## config.mk

```make
export PLATFORM = ihp-sg13g2
export DESIGN_NAME = mdu_hilo
export DESIGN_NICKNAME = d
export VERILOG_FILES = /design/src/rtl/mdu_pkg.sv /design/src/rtl/mdu_div_core.sv /design/src/rtl/mdu_hilo.sv
export SDC_FILE = /design/constraint.sdc
export NUM_CORES = 2
export LEC_CHECK = 0
export BUFFER_PORTS_ARGS = -buffer_cell sg13g2_buf_1
export CAP_MARGIN = 20
export CORE_MARGIN = 22
export CORE_UTILIZATION = 60
export DETAILED_ROUTE_END_ITERATION = 7
export GPL_TIMING_DRIVEN = 0
export PLACE_DENSITY_LB_ADDON = 0.15
export SLEW_MARGIN = 0
export SYNTH_ARGS = -nofsm -noshare
export SYNTH_HDL_FRONTEND = slang
export SYNTH_HIERARCHICAL = 1
export SYNTH_SLANG_ARGS = --single-unit
```

## constraint.sdc

```tcl
create_clock -name clk -period 8.2 [get_ports clk]
set_clock_uncertainty 0.15 [all_clocks]
set_input_delay 0.82 -clock clk [delete_from_list [all_inputs] [get_ports clk]]
set_output_delay 0.82 -clock clk [all_outputs]
set_load 0.01 [all_outputs]
```

## src/rtl/mdu_pkg.sv

```systemverilog
// Shared encodings for the HI/LO multiply/divide unit.
// Covers the op codes, the controller states and the default divide latency.
package mdu_pkg;

    localparam logic [2:0] OP_MULT  = 3'b000;
    localparam logic [2:0] OP_MULTU = 3'b001;
    localparam logic [2:0] OP_DIV   = 3'b010;
    localparam logic [2:0] OP_DIVU  = 3'b011;
    localparam logic [2:0] OP_MTHI  = 3'b100;
    localparam logic [2:0] OP_MTLO  = 3'b101;

    typedef enum logic [1:0] {
        ST_IDLE,
        ST_MUL,
        ST_DIV
    } state_e;

    localparam int DEF_WIDTH = 32;
    // One restoring iteration per operand bit, plus the sign-fix cycle.
    localparam int DIV_LAT   = DEF_WIDTH + 1;

    function automatic int div_lat(input int width);
        return width + 1;
    endfunction

endpackage

```

## src/rtl/mdu_div_core.sv

```systemverilog
// Iterative unsigned restoring divider: one quotient bit per step.
// finished rises once WIDTH steps have run since the last load.
module mdu_div_core
    import mdu_pkg::*;
#(
    parameter int WIDTH = 32
) (
    input  logic             clk,
    input  logic             reset,
    input  logic             load,
    input  logic             step,
    input  logic [WIDTH-1:0] dividend,
    input  logic [WIDTH-1:0] divisor,
    output logic [WIDTH-1:0] quotient,
    output logic [WIDTH-1:0] remainder,
    output logic             finished
);

    localparam int CW = $clog2(WIDTH + 1);

    logic [CW-1:0]    it_cnt;
    logic [WIDTH-1:0] rem_q;
    logic [WIDTH-1:0] quo_q;
    logic [WIDTH-1:0] dsr_q;
    logic [WIDTH:0]   shifted;
    logic [WIDTH:0]   diff;
    logic             take;

    // Partial remainder shifted left needs one extra bit before the trial subtract.
    assign shifted = {rem_q, quo_q[WIDTH-1]};
    assign take    = (shifted >= {1'b0, dsr_q});
    assign diff    = shifted - {1'b0, dsr_q};

    always_ff @(posedge clk or posedge reset) begin
        if (reset) begin
            it_cnt <= '0;
        end else if (load) begin
            it_cnt <= '0;
        end else if (step) begin
            it_cnt <= it_cnt + 1'b1;
        end
    end

    always_ff @(posedge clk) begin
        if (load) begin
            rem_q <= '0;
            quo_q <= dividend;
            dsr_q <= divisor;
        end else if (step) begin
            rem_q <= take ? diff[WIDTH-1:0] : shifted[WIDTH-1:0];
            quo_q <= {quo_q[WIDTH-2:0], take};
        end
    end

    assign quotient  = quo_q;
    assign remainder = rem_q;
    assign finished  = (it_cnt == CW'(WIDTH));

endmodule

```

## src/rtl/mdu_hilo.sv

```systemverilog
// Multi-cycle multiply/divide unit owning the HI/LO registers.
// HI/LO change only on MTHI/MTLO acceptance or on the single completion edge.
module mdu_hilo
    import mdu_pkg::*;
#(
    parameter int WIDTH   = 32,
    parameter int MUL_LAT = 5
) (
    input  logic             clk,
    input  logic             reset,
    input  logic             start,
    input  logic [2:0]       op,
    input  logic [WIDTH-1:0] A,
    input  logic [WIDTH-1:0] B,
    input  logic             flush,
    output logic             busy,
    output logic             done,
    output logic [WIDTH-1:0] hi,
    output logic [WIDTH-1:0] lo
);

    localparam int PW = 2 * WIDTH;
    localparam int CW = (MUL_LAT > 1) ? $clog2(MUL_LAT) : 1;
    localparam logic [CW-1:0] MUL_LAST = CW'(MUL_LAT - 1);

    state_e           state_q, state_d;
    logic [CW-1:0]    mul_cnt_q;
    logic             acc_mul, acc_div, wr_hi, wr_lo;
    logic             mul_fin, div_fin, div_step;
    logic             op_signed;

    logic signed [WIDTH:0] mul_a_p0, mul_b_p0;
    logic signed [PW-1:0]  mul_prod;
    logic [WIDTH-1:0]      div_a_p0;
    logic                  q_neg_p0, r_neg_p0, dz_p0;

    logic [WIDTH-1:0] quo, rem;
    logic             div_finished;

    function automatic logic [WIDTH-1:0] magnitude(input logic [WIDTH-1:0] v, input logic sgn);
        return (sgn && v[WIDTH-1]) ? (~v + 1'b1) : v;
    endfunction

    function automatic logic [WIDTH-1:0] apply_sign(input logic [WIDTH-1:0] v, input logic neg);
        return neg ? (~v + 1'b1) : v;
    endfunction

    assign op_signed = ~op[0];

    mdu_div_core #(.WIDTH(WIDTH)) u_div (
        .clk       (clk),
        .reset     (reset),
        .load      (acc_div),
        .step      (div_step),
        .dividend  (magnitude(A, op_signed)),
        .divisor   (magnitude(B, op_signed)),
        .quotient  (quo),
        .remainder (rem),
        .finished  (div_finished)
    );

    always_comb begin
        state_d  = state_q;
        acc_mul  = 1'b0;
        acc_div  = 1'b0;
        wr_hi    = 1'b0;
        wr_lo    = 1'b0;
        mul_fin  = 1'b0;
        div_fin  = 1'b0;
        div_step = 1'b0;
        case (state_q)
            ST_IDLE: begin
                if (start && !flush) begin
                    case (op)
                        OP_MULT, OP_MULTU: begin
                            acc_mul = 1'b1;
                            state_d = ST_MUL;
                        end
                        OP_DIV, OP_DIVU: begin
                            acc_div = 1'b1;
                            state_d = ST_DIV;
                        end
                        OP_MTHI: wr_hi = 1'b1;
                        OP_MTLO: wr_lo = 1'b1;
                        default: ;
                    endcase
                end
            end
            ST_MUL: begin
                if (flush) begin
                    state_d = ST_IDLE;
                end else if (mul_cnt_q == MUL_LAST) begin
                    mul_fin = 1'b1;
                    state_d = ST_IDLE;
                end
            end
            ST_DIV: begin
                if (flush) begin
                    state_d = ST_IDLE;
                end else if (div_finished) begin
                    div_fin = 1'b1;
                    state_d = ST_IDLE;
                end else begin
                    div_step = 1'b1;
                end
            end
            default: state_d = ST_IDLE;
        endcase
    end

    // Operands sign-extended by one bit so MULTU and MULT share the signed multiplier.
    assign mul_prod = PW'(mul_a_p0) * PW'(mul_b_p0);

    // Stage p0: operands and sign bookkeeping captured at acceptance.
    always_ff @(posedge clk) begin
        if (acc_mul) begin
            mul_a_p0 <= {op_signed & A[WIDTH-1], A};
            mul_b_p0 <= {op_signed & B[WIDTH-1], B};
        end
        if (acc_div) begin
            div_a_p0 <= A;
            q_neg_p0 <= op_signed & (A[WIDTH-1] ^ B[WIDTH-1]);
            r_neg_p0 <= op_signed & A[WIDTH-1];
            dz_p0    <= (B == '0);
        end
    end

    always_ff @(posedge clk or posedge reset) begin
        if (reset) begin
            state_q   <= ST_IDLE;
            mul_cnt_q <= '0;
            busy      <= 1'b0;
            done      <= 1'b0;
            hi        <= '0;
            lo        <= '0;
        end else begin
            state_q <= state_d;
            busy    <= (state_d != ST_IDLE);
            done    <= mul_fin | div_fin;
            if (acc_mul) begin
                mul_cnt_q <= '0;
            end else if (state_q == ST_MUL) begin
                mul_cnt_q <= mul_cnt_q + 1'b1;
            end
            if (wr_hi) hi <= A;
            if (wr_lo) lo <= A;
            if (mul_fin) begin
                hi <= mul_prod[PW-1:WIDTH];
                lo <= mul_prod[WIDTH-1:0];
            end
            // Divide by zero returns the untouched dividend, not its magnitude.
            if (div_fin) begin
                if (dz_p0) begin
                    hi <= div_a_p0;
                    lo <= '1;
                end else begin
                    hi <= apply_sign(rem, r_neg_p0);
                    lo <= apply_sign(quo, q_neg_p0);
                end
            end
        end
    end

endmodule

```

# Word level (Yosys, flattened, before mapping)
# Cells that the tools add are included.
[word_totals]
input_bits = 71
elab_cells = 105
reg_bits = 274
out_inout_bits = 66
[classes]
eq_ne = 9
mux = 47
addsub = 7
n_reduce_logical = 14
bitwise = 10
order_cmp = 1
mul = 1
[op_table]
columns = ["cell", "count"]
rows = [
  ["$mux 32", 15],
  ["$add 32x1->32 const B", 4],
  ["$not 32->32", 4],
  ["$mul 33x33->64", 1],
  ["$ge 33x32->1", 1],
  ["$logic_not 32->1", 1],
  ["$sub 32x32->32", 1],
  ["$mux 1", 21],
  ["$mux 6", 2],
  ["$mux 2", 5],
  ["$eq 3x3->1 const B", 3],
  ["$add 6x1->6 const B", 1],
  ["$eq 3x2->1 const B", 2],
  ["$eq 6x6->1 const B", 1],
  ["$mux 3", 2],
  ["$pmux 2 s3", 1],
  ["$reduce_bool 2->1", 3],
  ["$reduce_bool 3->1", 2],
  ["$pmux 2 s2", 1],
  ["$reduce_or 2->1", 2],
  ["$add 3x1->3 const B", 1],
  ["$and 1x1->1", 3],
  ["$eq 3x1->1 const B", 1],
  ["$logic_and 1x1->1", 3],
  ["other kinds (8)", 8],
]

# Logic depth before layout (Yosys ltp)
[depth]
word_depth = 7
depth_mapped = 53
depth_no_buf = 40

# Modules after synthesis
# The synthesis kept the hierarchy.
[by_module_without_submodules]
columns = ["mod", "cells_each", "n_inst", "seq_area_each_um2", "area_per_inst_um2"]
rows = [
  ["mdu_hilo", 10753, 1, 8426.1, 121221.0],
  ["mdu_div_core", 735, 1, 4996.9, 11127.6],
]

# Least setup slack after synthesis
# No wires, ideal clock.
[synth_path]
kind = "reg2reg"
from = "register mul_a_p0[4]"
to = "register hi[30]"
required_ps = 7911
setup_time_ps = 139
t_arrival_ps = 5363
synth_period_minus_slack_ps = 5652
setup_slack_ps = 2548
n_path_buf = 9
path_stages_with_launch = 50
path_cell_list = "dfrbpq_1 buf_16 buf_8 buf_8 nand2_1 xor2_1 xnor2_1 mux2_1 nand4_1 xnor2_1 xor2_1 buf_1 xor2_1 mux2_1 nor4_2 a21oi_2 a21oi_2 a22oi_1 [14 not listed] nor2_1 a221oi_1 o21ai_1 a21oi_1 o21ai_1 a221oi_1 buf_4 o21ai_1 a21oi_2 o21ai_1 a22oi_1 buf_4 nor3_1 o21ai_1 a21oi_2 o21ai_1 xnor2_1 a221oi_1"
[synth_between]
elab_chain_cells = 3
[synth_lines]
columns = ["element", "line", "rtl"]
rows = [
  ["start, declared", "mdu_hilo.sv:32", "logic signed [WIDTH:0] mul_a_p0, mul_b_p0;"],
  ["start signal, assigned", "mdu_hilo.sv:117", "mul_a_p0 <= {op_signed & A[WIDTH-1], A};"],
  ["$mul 33x33->64", "mdu_hilo.sv:112", "assign mul_prod = PW'(mul_a_p0) * PW'(mul_b_p0);"],
  ["$mux 32", "mdu_hilo.sv:147", "if (mul_fin) begin"],
  ["$mux 32", "mdu_hilo.sv:152", "if (div_fin) begin"],
  ["end signal, assigned", "mdu_hilo.sv:148", "hi <= mul_prod[PW-1:WIDTH];"],
  ["end signal, assigned", "mdu_hilo.sv:154", "hi <= div_a_p0;"],
  ["end signal, assigned", "mdu_hilo.sv:157", "hi <= apply_sign(rem, r_neg_p0);"],
  ["end, declared", "mdu_hilo.sv:18", "output logic [WIDTH-1:0] hi,"],
]
# No other way between the ends.
# A chain may end at the register's enable or synchronous reset.

# Final worst setup path
[layout_path]
from = "register mul_a_p0[8]"
to = "register hi[30]"
# The elaborated chain is that of the path after synthesis.

==> metrics <==
ys flop type dfrbpq_1; pin count of the biggest net entering global routing 9; Total GRT Usage 0.192; Period Utilization, post-route 0.961; Crit. End Element flip-flop; CTS Buf Count 44; DIE WIDTH 514 microns; worst hold path type flip-flop to flip-flop; Worst-Margin Slew 0.559 ns; area share of the largest cell type after synthesis 0.203; Synth Register Bits 274; cell depth of the worst flop-to-flop path 56; WL Metal3 171000 microns; share of cells above drive strength 1 0.0774; Via density about 6.7; Worst Path Required between 8 and 9 ns; crit path capture hi[30]; fin. max-slew vios 0; max-fanout violation count 0; Syn. warnings 4; CP delay by family, top compound AO/OA/AOI/OAI gates; well-tap cell count 0; DR WL Metal4 slightly above 60000 microns; crit-path max cell delay 0.26 ns; WS Path Type flip-flop to flip-flop; first-pass GRT wire length 581000 microns; PortBufs between 90 and 100; Mapped Cells 11500; final setup fails 0; total gr overflow 0; fin crit period approximately 7.9 ns; Critical Path Source Type flip-flop; Rows 124; Crit. Startpoint mul_a_p0[8]; Max Fclk 127 MHz; wl on Metal2 about 170000 microns; final setup TNS 0 ns; htree depth 3; initial DRC count around 8000; die footprint 264000 sq um; 1st-pass router iterations 5; Routed WL per cell roughly 33 microns; most frequent CP cell o21ai_1; Post-Syn Area 132000 sq um; Vias 84600; DP Worst Slack -1.72 ns; Placer Congestion 0.588; crit path DAT 7.85 ns; dominant cells by area after synthesis xnor2_1 20%, nand2_1 11%, dfrbpq_1 10%, o21ai_1 8.4%, xor2_1 6.6%; sequential share of the synthesized area 0.101; Max-slew headroom 0.777; core area 220000 sq um; Layout area overhead 8.03%; Netlist cell types 44; clock sinks roughly 270; reg2reg setup slack around 0.32 ns; Synth Area per Inst 11.5 sq um; Post-DRT Antenna Nets 0; WP buf/inv 18; initial antenna violation count 10; worst-case clock buffer depth 3; post-DP HPWL 354000 microns; Die Y 514 microns; outcome finished, final reports clean; final worst-path setup slack roughly 0.32 ns; Initial Util 0.602; clock insertion delay at the later pin of the skew report roughly 0.28 ns; r2r endpoint hi[30]; final WL 410000 microns; Max Cap Violations 0; Yosys top cell by area xnor2_1; CTS root buf buf_16; clock slew at reported path FFs 0.02 ns; FF-to-FF Start mul_a_p0[8]; Final Hold Slack about 0.13 ns; # IOs ~140; vias in the first global route roughly 76000; slowest library cell on the worst path a21oi_1; CTS Hold Buffers Added 0; CTS tree done; Critical Path Stages 56; Crit Path Max Fanout 8; DRC violations left 0; Final Net Count 12600; Final Hold Viols 0
[registers in the layout, indices dropped and copies added, names as in the netlist]
signal	count
busy	1
mul_cnt_q	3
q_neg_p0	1
u_div/dsr_q	32
r_neg_p0	1
u_div/it_cnt	6
mul_a_p0	33
u_div/remainder	32
dz_p0	1
mul_b_p0	33
hi	32
lo	32
div_a_p0	32
done	1
u_div/quotient	32
state_q	2
[logic make-up after synthesis]
family,synth area share
xor+xnor,0.269
other cells,0.000110
flops,0.101
mux,0.0193
simple gates,0.283
buf+inv,0.138
compound gates,0.189
[layer usage]
metal	global-route usage	up-vias	part of all wire
Metal4	0.0536	368	0.15
Metal1	-	39600	-
Metal5	0.00616	-	0.014
Metal3	0.295	5937	0.42
Metal2	0.430	38700	0.42
[worst min-delay path by stage]
| stage | start | end | slack, ns | cells past startpoint |
|---|---|---|---|---|
| after floorplan | div_a_p0[29] | div_a_p0[29] | 0.11 | 2 |
| after global placement | hi[14] | hi[14] | 0.12 | 2 |
| after detailed placement | lo[10] | lo[10] | 0.13 | 2 |
| after CTS | hi[14] | hi[14] | 0.13 | 2 |
| after global routing | hi[12] | hi[12] | 0.14 | 2 |
| final | hi[5] | hi[5] | 0.13 | 2 |
[area by class of cell]
class / instances / area (sq um)
multi-input cells: 9626 / 101000
fillers: 12100 / 77000
flip-flops and latches: 274 / 13400
diodes: 4 / 21.8
tie cells: 197 / 1430
inverters: 266 / 1460
clock buffers: 50 / 2270
repair buffers: 818 / 6710
plain buffers: 1320 / 16800
[what timing repair did]
action | CTS | global route
setup buffers | 27 | 118
setup endpoints to repair | 33 | 11
resized for setup | 58 | 204
pin swaps | 25 | 104
[metrics by stage]
step,cells,utilization,area [sq um]
4_1_cts,12400,0.643,141000
3_5_place_dp,12400,0.630,139000
6_report,12600,0.650,143000
2_1_floorplan,11700,-,134000
5_1_grt,12600,0.650,143000
3_3_place_gp,11800,0.611,134000
[cells in the mapped netlist, drive strengths merged (252+ instances only)]
cell / number
a21oi: 709
o21ai: 1219
nand4: 274
nand2b: 252
dfrbpq: 274
inv: 266
buf: 1320
nand2: 1940
nor2: 738
and2: 312
xor2: 598
a22oi: 266
xnor2: 1854
[worst min-delay path, stage by stage, from the launching register on]
cell	delay (ns)
dfrbpq_1	0.17
nand2_1	0.03
o21ai_1	0.04
[cells in the final DEF (no fill, tap or decap), types with 141 or more instances in the layout]
master | netlist | routed
buf_2 | 181 | 390
a21oi_1 | 682 | 672
nor3_1 | 149 | 145
o21ai_1 | 1219 | 1219
nand3_1 | 151 | 151
xor2_1 | 598 | 598
nand4_1 | 274 | 274
and2_1 | 311 | 311
nor2b_1 | 186 | 182
tiehi | 2 | 197
inv_1 | 262 | 260
buf_1 | 748 | 1315
nand2_1 | 1923 | 1916
mux2_1 | 141 | 141
or2_1 | 249 | 249
dfrbpq_1 | 274 | 272
a21o_1 | 240 | 240
buf_8 | 181 | 199
buf_4 | 133 | 157
xnor2_1 | 1854 | 1854
a22oi_1 | 266 | 266
nand2b_1 | 251 | 251
nor2_1 | 735 | 733
Power is not shown: default switching activity piles up to over one toggle a cycle in this logic, so the estimate is an artifact.
